<file path="src/rtl/qmfir_uart_pkg.sv">
// Shared definitions for the UART host bridge: FSM states, command word
// layout and frame sizes.
package qmfir_uart_pkg;

   typedef enum logic [3:0] {
      ST_IDLE,
      ST_CMD1,
      ST_CMD2,
      ST_WD1,
      ST_WD2,
      ST_WD3,
      ST_WD4,
      ST_RD1,
      ST_RD2,
      ST_RD3,
      ST_DONE
   } state_e;

   // Command word: {wr, mem, addr[13:0]}
   localparam int CMD_WR      = 15;
   localparam int CMD_MEM     = 14;
   localparam int CMD_ADDR_HI = 13;
   localparam int CMD_ADDR_LO = 0;

   // Bytes per frame, host->device / device->host
   localparam int WR_TX_BYTES = 6;
   localparam int WR_RX_BYTES = 0;
   localparam int RD_TX_BYTES = 2;
   localparam int RD_RX_BYTES = 3;

endpackage

</file>
<file path="src/rtl/qmfir_uart_tmo.sv">
// Read-response timeout counter. tc_o fires on the enabled cycle that
// brings the count up to TMO_CYC.
module qmfir_uart_tmo #(
   parameter int unsigned TMO_CYC = 65535
) (
   input  logic clk_i,
   input  logic rst_i,
   input  logic clr_i,
   input  logic en_i,
   output logic tc_o
);

   localparam int unsigned W = (TMO_CYC < 2) ? 1 : $clog2(TMO_CYC + 1);

   logic [W-1:0] cnt_q, cnt_d;

   assign tc_o = en_i && (cnt_q == W'(TMO_CYC - 1));

   always_comb begin
      cnt_d = cnt_q;
      if (clr_i)
         cnt_d = '0;
      else if (en_i)
         cnt_d = cnt_q + 1'b1;
   end

   always_ff @(posedge clk_i) begin
      if (rst_i)
         cnt_q <= '0;
      else
         cnt_q <= cnt_d;
   end

endmodule

</file>
<file path="src/rtl/qmfir_uart_host.sv">
// Host-side UART bridge: serialises a register/memory request into TX FIFO
// bytes and collects the 3-byte read response from the RX FIFO.
module qmfir_uart_host
   import qmfir_uart_pkg::*;
#(
   parameter int unsigned TMO_CYC = 65535
) (
   input  logic        clk,
   input  logic        rst,
   input  logic        req_valid,
   output logic        req_ready,
   input  logic        req_wr,
   input  logic        req_mem,
   input  logic [13:0] req_addr,
   input  logic [31:0] req_wdata,
   output logic        rsp_valid,
   output logic        rsp_err,
   output logic [23:0] rsp_rdata,
   output logic [7:0]  tx_din,
   output logic        tx_we,
   input  logic        tx_full,
   input  logic [7:0]  rx_dout,
   output logic        rx_re,
   input  logic        rx_empty
);

   state_e      state_q, state_d;
   logic [15:0] cmd_q, cmd_d;
   logic [31:0] data_q, data_d;
   logic [23:0] rdata_q, rdata_d;
   logic        err_q, err_d;
   logic        send, rd_st, tmo;
   logic [7:0]  tx_byte;

   assign send  = state_q inside {ST_CMD1, ST_CMD2, ST_WD1, ST_WD2, ST_WD3, ST_WD4};
   assign rd_st = state_q inside {ST_RD1, ST_RD2, ST_RD3};

   // Outside RD states any RX byte is stray and is drained; DONE leaves it queued.
   assign rx_re     = ~rst & ~rx_empty & (rd_st | send | (state_q == ST_IDLE));
   assign tx_we     = ~rst & send & ~tx_full;
   assign tx_din    = rst ? 8'h00 : tx_byte;
   assign req_ready = (state_q == ST_IDLE);
   assign rsp_valid = ~rst & (state_q == ST_DONE);
   assign rsp_err   = err_q;
   assign rsp_rdata = rdata_q;

   qmfir_uart_tmo #(.TMO_CYC(TMO_CYC)) u_tmo (
      .clk_i (clk),
      .rst_i (rst),
      .clr_i (~rd_st | ~rx_empty),
      .en_i  (rd_st & rx_empty),
      .tc_o  (tmo)
   );

   always_comb begin
      case (state_q)
         ST_CMD1: tx_byte = cmd_q[15:8];
         ST_CMD2: tx_byte = cmd_q[7:0];
         ST_WD1:  tx_byte = data_q[31:24];
         ST_WD2:  tx_byte = data_q[23:16];
         ST_WD3:  tx_byte = data_q[15:8];
         ST_WD4:  tx_byte = data_q[7:0];
         default: tx_byte = 8'h00;
      endcase
   end

   always_comb begin
      state_d = state_q;
      cmd_d   = cmd_q;
      data_d  = data_q;
      rdata_d = rdata_q;
      err_d   = err_q;
      case (state_q)
         ST_IDLE: if (req_valid) begin
            cmd_d   = {req_wr, req_mem, req_addr};
            data_d  = req_wdata;
            rdata_d = '0;
            err_d   = 1'b0;
            state_d = ST_CMD1;
         end
         ST_CMD1: if (!tx_full) state_d = ST_CMD2;
         ST_CMD2: if (!tx_full) state_d = cmd_q[CMD_WR] ? ST_WD1 : ST_RD1;
         ST_WD1:  if (!tx_full) state_d = ST_WD2;
         ST_WD2:  if (!tx_full) state_d = ST_WD3;
         ST_WD3:  if (!tx_full) state_d = ST_WD4;
         ST_WD4:  if (!tx_full) state_d = ST_DONE;
         ST_RD1, ST_RD2, ST_RD3: begin
            // Shift-in lands the first response byte in [23:16].
            if (!rx_empty) begin
               rdata_d = {rdata_q[15:0], rx_dout};
               state_d = (state_q == ST_RD1) ? ST_RD2 :
                         (state_q == ST_RD2) ? ST_RD3 : ST_DONE;
            end else if (tmo) begin
               rdata_d = '0;
               err_d   = 1'b1;
               state_d = ST_DONE;
            end
         end
         ST_DONE: state_d = ST_IDLE;
         default: state_d = ST_IDLE;
      endcase
   end

   always_ff @(posedge clk) begin
      if (rst) begin
         state_q <= ST_IDLE;
         cmd_q   <= '0;
         data_q  <= '0;
         rdata_q <= '0;
         err_q   <= 1'b0;
      end else begin
         state_q <= state_d;
         cmd_q   <= cmd_d;
         data_q  <= data_d;
         rdata_q <= rdata_d;
         err_q   <= err_d;
      end
   end

endmodule

</file>
<file path="config.mk">
export PLATFORM = asap7
export DESIGN_NAME = qmfir_uart_host
export DESIGN_NICKNAME = d
export VERILOG_FILES = /design/src/rtl/qmfir_uart_pkg.sv /design/src/rtl/qmfir_uart_tmo.sv /design/src/rtl/qmfir_uart_host.sv
export SDC_FILE = /design/constraint.sdc
export NUM_CORES = 1
export LEC_CHECK = 0
export ABC_AREA = 1
export BUFFER_PORTS_ARGS = -buffer_cell BUFx4_ASAP7_75t_R
export CAP_MARGIN = 20
export CORE_ASPECT_RATIO = 0.7
export CORE_MARGIN = 1.5
export CORE_UTILIZATION = 40
export CORNER = BC
export CTS_CLUSTER_SIZE = 40
export DETAILED_ROUTE_END_ITERATION = 8
export SETUP_SLACK_MARGIN = 20.0
export SYNTH_ARGS = -nofsm -noshare
export SYNTH_HDL_FRONTEND = slang
export SYNTH_SLANG_ARGS = --single-unit
</file>
<file path="constraint.sdc">
# times in ps, capacitances in fF
create_clock -name clk -period 240 [get_ports clk]
set_clock_uncertainty 5 [all_clocks]
set_input_delay 48 -clock clk [delete_from_list [all_inputs] [get_ports clk]]
set_output_delay 48 -clock clk [all_outputs]
set_load 5 [all_outputs]
</file>
==> flow_summary.toml, run 1 <==
[setup_path]
cp.required_ps = 187
worstSetupEndpointType = "output pin"
start_kind = "flop"
arrival_ps = 214
path_class = "reg -> out"
cp_max_fo = 7

[grt]
grt_pass1_vias = 4808
grt_pass1_wl_um = 2470
grt.overflow.total = 0
grt.total_usage = 0.0693
grt_start_max_net_pins = 49

[run_status]
outcome = "complete, but fails checks"
violations = "setup timing"

[yosys]
ys_types = 31
synth.cell_area_um2 = 73.2
synth-async-reset-ratio = 0
synth_nets = 635
synthCells = 574
synth.ff_latch_count = 93
synth-warning-count = 1
synth_ff_type = "DFFHQNx1"
syn_avg_cell_area_um2 = 0.127
yosysSeqAreaShare = 0.371

[cells_and_area]
syn2layout_area_growth_pct = 25.4
nets = 766
layout-drive-gt1-share = 0.490
antennaDiodeCount = 0

[floorplanning]
dieArea_um2 = 274
die_h_um = 14.3
core_area_um2 = 179
num_rows = 41
ios = 98
start_util = 0.409
die_w_um = 19.2

[detailed_routing]
drt_iter0_markers = 114
drc = 0
viasPerCell = 6.67
firstDrtPassIters = 3
ant_nets = 0
dr_total_vias = 5281
wl_per_cell_um = 1.99
wirelength_um = 1580

[cts]
clk_latency_ps = 49
cts_hold_buf = 0
cts_buffers = 9
clkSinkCount = 93
tritoncts = "built"
htree_levels = 3
clk_pin_slew_ps = 23
clock-root-buffer = "BUFx4"
clockBufferDepth = 2

[timing]
finalHoldViolations = 0
final_max_slew_viol_count = 0
finalSetupTns_ps = -232
fin_crit_sh = 1.11
layout_min_cycle_time_ps = 267
tightest_slew_ps = 99.0
layout_setup_ws_ps = -27.1
max-slew-margin-rel = 0.691
rsz0062_at_grt = "true"
setup_viol = 10
clock.fmax_mhz = 3740

[power]
p_switching_mw = 1.16
internal_power_mw = 1.74
p_leak_nw = 60.6
p_comb_frac = 0.557
p_seq_frac = 0.329
power_switching_share = 0.400
vdd_drop_max_uv = 13300
clkPwrFrac = 0.114
power_per_cell_area_nw_per_um2 = 31600

[hold_path]
hp-class = "in -> reg"

[job]
maxCapViolations = 0

[placed_design]
dp.final_hpwl_um = 1200
dpl_worst_slack_ps = 10.1
routabilityCongestion = 0.553
io_buffers = 97
flip-flops by register name (all words and copies together), names as in the netlist:
| signal | cells |
|---|---|
| data_q | 32 |
| cmd_q | 16 |
| state_q | 4 |
| rsp_rdata | 24 |
| rsp_err | 1 |
| u_tmo.cnt_q | 16 |
power by group through the flow:
stage / Combinational (mW) / Clock [mW] / Sequential (mW)
after floorplan: 1.14 / 0 / 0.977
after global placement: 1.40 / 0 / 0.982
after detailed placement: 1.41 / 0 / 0.982
after CTS: 1.53 / 0.336 / 0.955
after global routing: 1.68 / 0.353 / 0.962
final: 1.61 / 0.329 / 0.954
critical path, stage by stage, from the launching register on:
cell,delay [ps]
DFFHQNx1,49
BUFx6f,19
NOR2x2,11
AND2x4,21
AOI22x1,15
OA21x2,20
AOI21x1,9
BUFx6f,17
repair_timing:
action | 4_1_cts | 5_1_grt
setup endpoints to repair | 25 | 88
gates resized for setup | 40 | 21
setup buffers | 17 | 5
cloned | 0 | 3
pin swaps | 22 | 29
cell usage in the layout, fill, tap and decap left out, types with 22 or more instances in the layout:
master / netlist / final
AOI21x1: 22 / 22
BUFx3: 1 / 33
BUFx4: 0 / 96
BUFx6f: 1 / 24
DFFHQNx1: 93 / 91
INVx1: 94 / 87
NAND2x1: 33 / 32
NOR2x1: 49 / 43
NOR2x2: 44 / 50
OA21x2: 91 / 91
OAI21x1: 35 / 35
per-stage QoR:
step	utilization	std cells	hold slack, ps	power, mW	cell area (um^2)
after CTS	0.504	784	9.06	2.82	90.1
after floorplan	-	574	30.1	2.12	73.4
after global routing	0.513	792	7.36	2.99	91.8
final	0.513	792	10.5	2.90	91.8
after detailed placement	0.480	751	31.9	2.39	85.8
after global placement	0.480	751	31.4	2.39	85.8
layer usage:
layer | vias up | part of all wire | routed length (um) | track usage
M6 | 0 | 0 | 0 | 0
M7 | - | 0 | 0 | 0
M3 | 251 | 0.43 | 682 | 0.120
M5 | 0 | 0.043 | 67 | 0.0231
M1 | 2110 | - | - | -
M4 | 73 | 0.072 | 113 | 0.0242
M2 | 2847 | 0.45 | 711 | 0.174
area by class of cell:
| class | instances | area, um^2 |
|---|---|---|
| clock buffer | 11 | 1.11 |
| multi-input combinational | 356 | 40.2 |
| inverter | 96 | 4.36 |
| timing repair buffer | 149 | 16.2 |
| tap | 82 | 2.39 |
| fill | 940 | 87.0 |
| sequential | 93 | 27.1 |
| clock inverter | 5 | 0.423 |
worst paths after layout:
kind	start	endpoint	slack, ps	cells past startpoint
setup / recovery	state_q[1]	tx_din[4]	-27	7
hold / removal	req_wdata[1]	data_q[1]	11	2
setup reg to reg	state_q[1]	rsp_rdata[8]	7	11
hold reg to reg	u_tmo.cnt_q[7]	u_tmo.cnt_q[7]	32	1
cell usage after synthesis (2+ instances only):
| cell | count | area [um^2] |
|---|---|---|
| NAND2x2 | 4 | 0.583 |
| OR4x1 | 2 | 0.204 |
| AO32x1 | 3 | 0.350 |
| AND2x2 | 10 | 0.875 |
| NOR3x1 | 2 | 0.321 |
| NAND2x1 | 33 | 2.89 |
| INVx1 | 94 | 4.11 |
| OR3x1 | 2 | 0.175 |
| AOI21x1 | 22 | 2.57 |
| AO22x1 | 3 | 0.394 |
| OA211x2 | 8 | 0.933 |
| NAND3x1 | 7 | 1.12 |
| BUFx12f | 2 | 0.525 |
| INVx3 | 2 | 0.146 |
| AOI22x1 | 10 | 1.46 |
| NOR2x1 | 49 | 4.29 |
| OAI21x1 | 35 | 4.08 |
| AO21x1 | 2 | 0.175 |
| AND3x1 | 20 | 1.75 |
| AOI221x1 | 3 | 0.612 |
| OA21x2 | 91 | 9.29 |
| BUFx2 | 25 | 1.82 |
| OR2x2 | 2 | 0.175 |
| DFFHQNx1 | 93 | 27.1 |
| NOR2x2 | 44 | 6.42 |
logic make-up (layout without fill, tap and decap cells):
group                     Yosys count  count (layout)  share of synthesized area
AOI/OAI and AO/OA                 178             178                      0.273
and+or+nand+nor                   176             176                      0.258
buffers and inverters             125             261                     0.0934
DFF                                93              93                      0.371
xor gates and xnor gates            2               2                    0.00438
Note: power is estimated with default switching activity, not from simulation.
==> run 2, diff against run 1 <==
Settings changed: ABC_AREA 1 to 0.
==> flow_summary.toml, run 2 <==
[detailed_routing]
routedLengthm2_um = 562
firstDrtPassIters = 3
wl_m3_um = 614
dr_total_vias = 4457
viasPerCell = 7.22
drt_iter0_markers = 120
wirelength_um = 1360
wl_m4_um = 141
drc = 0
wl_per_cell_um = 2.20
ant_nets = 0

[setup_path]
crit_chain = "NAND2x1 -> OR3x1 -> BUFx6f -> OAI22x1 -> OR3x1 -> AND2x4 -> BUFx6f"
start_kind = "flop"
path_class = "reg -> out"
crit-reg2reg-launch = "state_q[1]"
r2r-end = "state_q[2]"
crit_buf_inv = 2
cp_max_fo = 8
slowest_delay_ps = 55
reg2reg_depth = 9
rrSetupSlack_ps = 12
cp.required_ps = 187
crit_family = "simple AND/OR/NAND/NOR gates"
worstSetupEndpointType = "output pin"
crit_slowest_cell = "DFFHQNx2"
arrival_ps = 221

[yosys]
ys_types = 31
synth_nets = 492
synth_ff_type = "DFFHQNx1"
yosysSeqAreaShare = 0.450
synthCells = 431
syn_avg_cell_area_um2 = 0.140
synthTopCellsByCount = "DFFHQNx1 (93), NAND2x1 (55), OA211x2 (51), INVx1 (37), BUFx2 (36)"
synth_top_cell_by_area = "DFFHQNx1"
synth-async-reset-ratio = 0
netlist_top_cells_area = "DFFHQNx1 (45%), OA211x2 (9.9%), NAND2x1 (8.0%)"
synth-warning-count = 1
synth_most_common_cell = "DFFHQNx1"
synth_comb_area_leader = "compound AO/OA/AOI/OAI gates"
synth-simple-area-share = 0.199
synthXorXnorAreaFrac = 0.00799
synth_compound_area_frac = 0.267
synth.ff_latch_count = 93
synth_fa_ha_area_frac = 0
synth.cell_area_um2 = 60.2
netlist.area_leader.share = 0.450

[placed_design]
io_buffers = 97
dp.final_hpwl_um = 970
dpl_worst_slack_ps = 10.9
routabilityCongestion = 0.554

[floorplanning]
die_w_um = 17.7
num_rows = 37
start_util = 0.412
ios = 98
dieArea_um2 = 234
core_area_um2 = 146
die_h_um = 13.3

[cells_and_area]
final_cell_mix = "BUFx4 (94), DFFHQNx1 (89), NAND2x1 (54)"
largest_reg_flops = 32
antennaDiodeCount = 0
syn2layout_area_growth_pct = 29.3
multi_input_area_um2 = 30.1
regArea_um2 = 27.2
layout-drive-gt1-share = 0.446
fillers = 763
mostFrequentLayoutCell = "BUFx4"
largest_register = "data_q"
nets = 599

[cts]
htree_levels = 3
tritoncts = "built"
clockBufferDepth = 2
cts_buffers = 9
clk_latency_ps = 50
clkSinkCount = 93
clock-root-buffer = "BUFx4"
clk_pin_slew_ps = 23

[timing]
max-slew-margin-rel = 0.763
final_max_slew_viol_count = 0
tightest_slew_ps = 75.9
rsz0062_at_grt = "true"
hold_slack_ps = 7.09
setup_viol = 10
fin_crit_sh = 1.14
layout_setup_ws_ps = -33.7
layout_min_cycle_time_ps = 274
finalHoldViolations = 0
clock.fmax_mhz = 3650

[hold_path]
holdPathStages = 2
min_to = "state_q[2]"
hp-class = "in -> reg"
hp-start = "rst"

[power]
vdd_drop_max_uv = 8620
p_switching_uw = 770
p_comb_frac = 0.389
internal_power_mw = 1.50
p_seq_frac = 0.414
clkPwrFrac = 0.197
power_per_cell_area_nw_per_um2 = 29100
power_switching_share = 0.340
p_leak_nw = 53.3

[grt]
grt.total_usage = 0.0684
grt_pass1_wl_um = 2070
grt_start_max_net_pins = 50
grt_pass1_vias = 4139
grt.overflow.total = 0

[job]
maxCapViolations = 0

[run_status]
violations = "setup timing"
outcome = "complete, but fails checks"
## run 2: cell count changes after synthesis, sizes merged, moves of 18 or more
| cell | delta |
|---|---|
| AO32 | +22 |
| AOI21 | -18 |
| INV | -59 |
| NAND2 | +18 |
| NOR2 | -89 |
| OA21 | -88 |
| OA211 | +43 |
| OAI21 | -27 |
| OAI22 | +23 |
| OR3 | +23 |
## run 2: cells by family (layout without fill, tap and decap cells)
logic type	count (synthesis)	after routing
AO/OA/AOI/OAI	127	128
XOR/XNOR	3	3
buffers and inverters	75	183
flip-flops	93	93
AND/OR/NAND/NOR	133	136
## run 2: power by group through the flow
stage	Clock, mW	Combinational (mW)	Sequential (mW)
floorplan	0	0.648	0.940
global placement	0	0.756	0.968
detailed placement	0	0.757	0.965
CTS	0.451	0.788	0.940
global route	0.469	0.916	0.949
finish	0.447	0.882	0.939
## run 2: worst max-delay path by stage
stage | start | slack (ps) | endpoint | cells past startpoint
floorplan | state_q[3] | 20 | tx_din[2] | 7
global placement | state_q[2] | 11 | tx_din[2] | 7
detailed placement | state_q[0] | 11 | tx_din[7] | 7
CTS | state_q[0] | -36 | tx_din[2] | 7
global route | state_q[1] | -42 | tx_din[0] | 7
finish | state_q[1] | -34 | tx_din[5] | 7
## run 2: layout make-up
cell class	instances	share of cell area
Sequential cell	93	0.349
Multi-Input combinational cell	267	0.386
Tap cell	74	0.0277
Clock buffer	11	0.0230
Inverter	37	0.0214
Timing Repair Buffer	130	0.183
Clock inverter	5	0.00955
## run 2: timing repair
item,CTS,global route
gates cloned,0,4
resized for setup,31,14
pin swaps,13,21
hold buffers,0,0
setup buffers,2,9
setup endpoints to repair,12,36
## run 2: worst reg2reg max path: cells and delay by family, from the launching register on
family | cells | stage delay, ps
and+or+nand+nor | 3 | 53
buffers and inverters | 4 | 62
DFF | 1 | 55
AOI/OAI and AO/OA | 2 | 45
## run 2: through the flow
step | setup TNS [ps] | std cells | power [mW] | instance area, um^2 | util
after floorplan | 0 | 431 | 1.59 | 61.0 | -
after global placement | 0 | 586 | 1.72 | 72.4 | 0.495
after detailed placement | 0 | 586 | 1.72 | 72.4 | 0.495
after CTS | -291 | 604 | 2.18 | 75.8 | 0.518
after global routing | -380 | 617 | 2.33 | 77.8 | 0.532
final | -286 | 617 | 2.27 | 77.8 | 0.532
## run 2: routing by layer
layer | part of all wire | global-route usage
M7 | 0 | 0
M6 | 0 | 0
M5 | 0.029 | 0.0182
M4 | 0.10 | 0.0367
M3 | 0.45 | 0.124
M2 | 0.41 | 0.158
==> run 3, diff against run 2 <==
Settings changed: CORE_UTILIZATION 40 to 34.
Clock period 240 ps to 334 ps, I/O delays scaled along.
==> flow_summary.toml, run 3 (synthesized netlist as in run 2, its figures left out) <==
[job]
maxCapViolations = 0

[power]
p_leak_nw = 47.6
vdd_drop_max_uv = 5500
power_per_cell_area_nw_per_um2 = 20600

[timing]
finalHoldViolations = 0
final_max_slew_viol_count = 0
setup_viol = 0
max-slew-margin-rel = 0.686
fin_crit_sh = 0.924
clock.fmax_mhz = 3240
finalSetupTns_ps = 0
rsz0062_at_grt = "false"
tightest_slew_ps = 100
layout_min_cycle_time_ps = 309

[cts]
clk_latency_ps = 49
clkSinkCount = 93
cts_buffers = 9
cts_hold_buf = 0
clock-root-buffer = "BUFx4"
clk_pin_slew_ps = 20
clockBufferDepth = 2
htree_levels = 3
tritoncts = "built"

[cells_and_area]
syn2layout_area_growth_pct = 22.4
antennaDiodeCount = 0
final_cell_mix = "BUFx4 (105), DFFHQNx1 (90), NAND2x1 (53)"
nets = 579
mostFrequentLayoutCell = "BUFx4"
layout-drive-gt1-share = 0.430
largest_reg_flops = 32
layout.cells.non_filler = 603
largest_register = "data_q"

[grt]
grt.total_usage = 0.0596
grt_start_max_net_pins = 49
grt.overflow.total = 0
grt_pass1_wl_um = 2070
grt_pass1_vias = 4053

[setup_path]
arrival_ps = 237
cp.required_ps = 262
start_kind = "flop"
worstSetupEndpointType = "output pin"
r2r-end = "data_q[17]"
slowest_delay_ps = 55
path_class = "reg -> out"
crit-reg2reg-launch = "state_q[2]"
crit_slowest_cell = "DFFHQNx2"
reg2reg_depth = 7
crit_chain = "BUFx3 -> OR4x2 -> OAI22x1 -> OR3x1 -> AND2x2 -> BUFx4"
rrSetupSlack_ps = 88
cp_max_fo = 8

[detailed_routing]
firstDrtPassIters = 3
wirelength_um = 1340
drc = 0
drt_iter0_markers = 170
viasPerCell = 7.19
dr_total_vias = 4333
wl_per_cell_um = 2.22
ant_nets = 0

[floorplanning]
core_area_um2 = 171
die_h_um = 14.1
die_w_um = 18.9
dieArea_um2 = 267
ios = 98
num_rows = 40
start_util = 0.351

[placed_design]
dp.cells = 579
io_buffers = 97
dp.final_hpwl_um = 991
routabilityCongestion = 0.533

[hold_path]
hp-class = "in -> reg"
holdPathStages = 2
hp-start = "rst"
min_to = "state_q[0]"

[run_status]
outcome = "finished clean"
[run 3: critical path, delay by kind of cell, from the launching register on]
family          cells  cell delay (ps)
simple gates        3               73
flops               1               55
buf+inv             2               42
compound gates      1               16
[run 3: cell type report]
class | count | area [um^2]
multi-input cells | 263 | 28.8
fillers | 841 | 97.8
well taps | 80 | 2.33
repair buffers | 114 | 11.6
clock inverters | 3 | 0.262
inverters | 37 | 1.66
clock buffers | 13 | 1.90
flip-flops and latches | 93 | 27.2
[run 3: worst max path at each step]
stage | end | start | slack [ps]
final | tx_din[5] | state_q[1] | 25
after global routing | tx_din[5] | state_q[1] | 21
after CTS | tx_din[5] | state_q[3] | 21
after detailed placement | tx_din[6] | state_q[1] | 54
after global placement | tx_din[6] | state_q[1] | 55
after floorplan | tx_din[2] | state_q[2] | 77
[run 3: report_power, final]
| part | leakage [nW] | switching [mW] | internal (mW) |
|---|---|---|---|
| Clock | 1.84 | 0.148 | 0.154 |
| Combinational | 30.5 | 0.275 | 0.267 |
| Sequential | 15.3 | 0.0893 | 0.582 |
| Total | 47.6 | 0.513 | 1.00 |
[run 3: repair_timing]
| action | in CTS | in global routing |
|---|---|---|
| pin swaps | 3 | 7 |
| setup buffers | 2 | 6 |
| endpoints found under the setup margin | 8 | 8 |
| resized for setup | 11 | 7 |
[run 3: per-stage QoR]
step	setup WS, ps	power [mW]	cell area [um^2]	hold WS [ps]	utilization
2_1_floorplan	76.6	1.12	60.2	32.8	-
3_3_place_gp	55.5	1.20	70.4	34.2	0.410
3_5_place_dp	54.1	1.20	70.4	34.5	0.410
4_1_cts	20.5	1.50	72.9	25.4	0.425
5_1_grt	20.8	1.56	73.7	24.6	0.430
6_report	25.3	1.52	73.7	27.0	0.430
[run 3: layer usage]
metal / up-vias / GRT usage / routed length [um]
M4: 50 / 0.0307 / 128
M7: - / 0 / 0
M5: 0 / 0.0146 / 43
M1: 1731 / - / -
M3: 224 / 0.108 / 590
M2: 2328 / 0.139 / 577
M6: 0 / 0 / 0
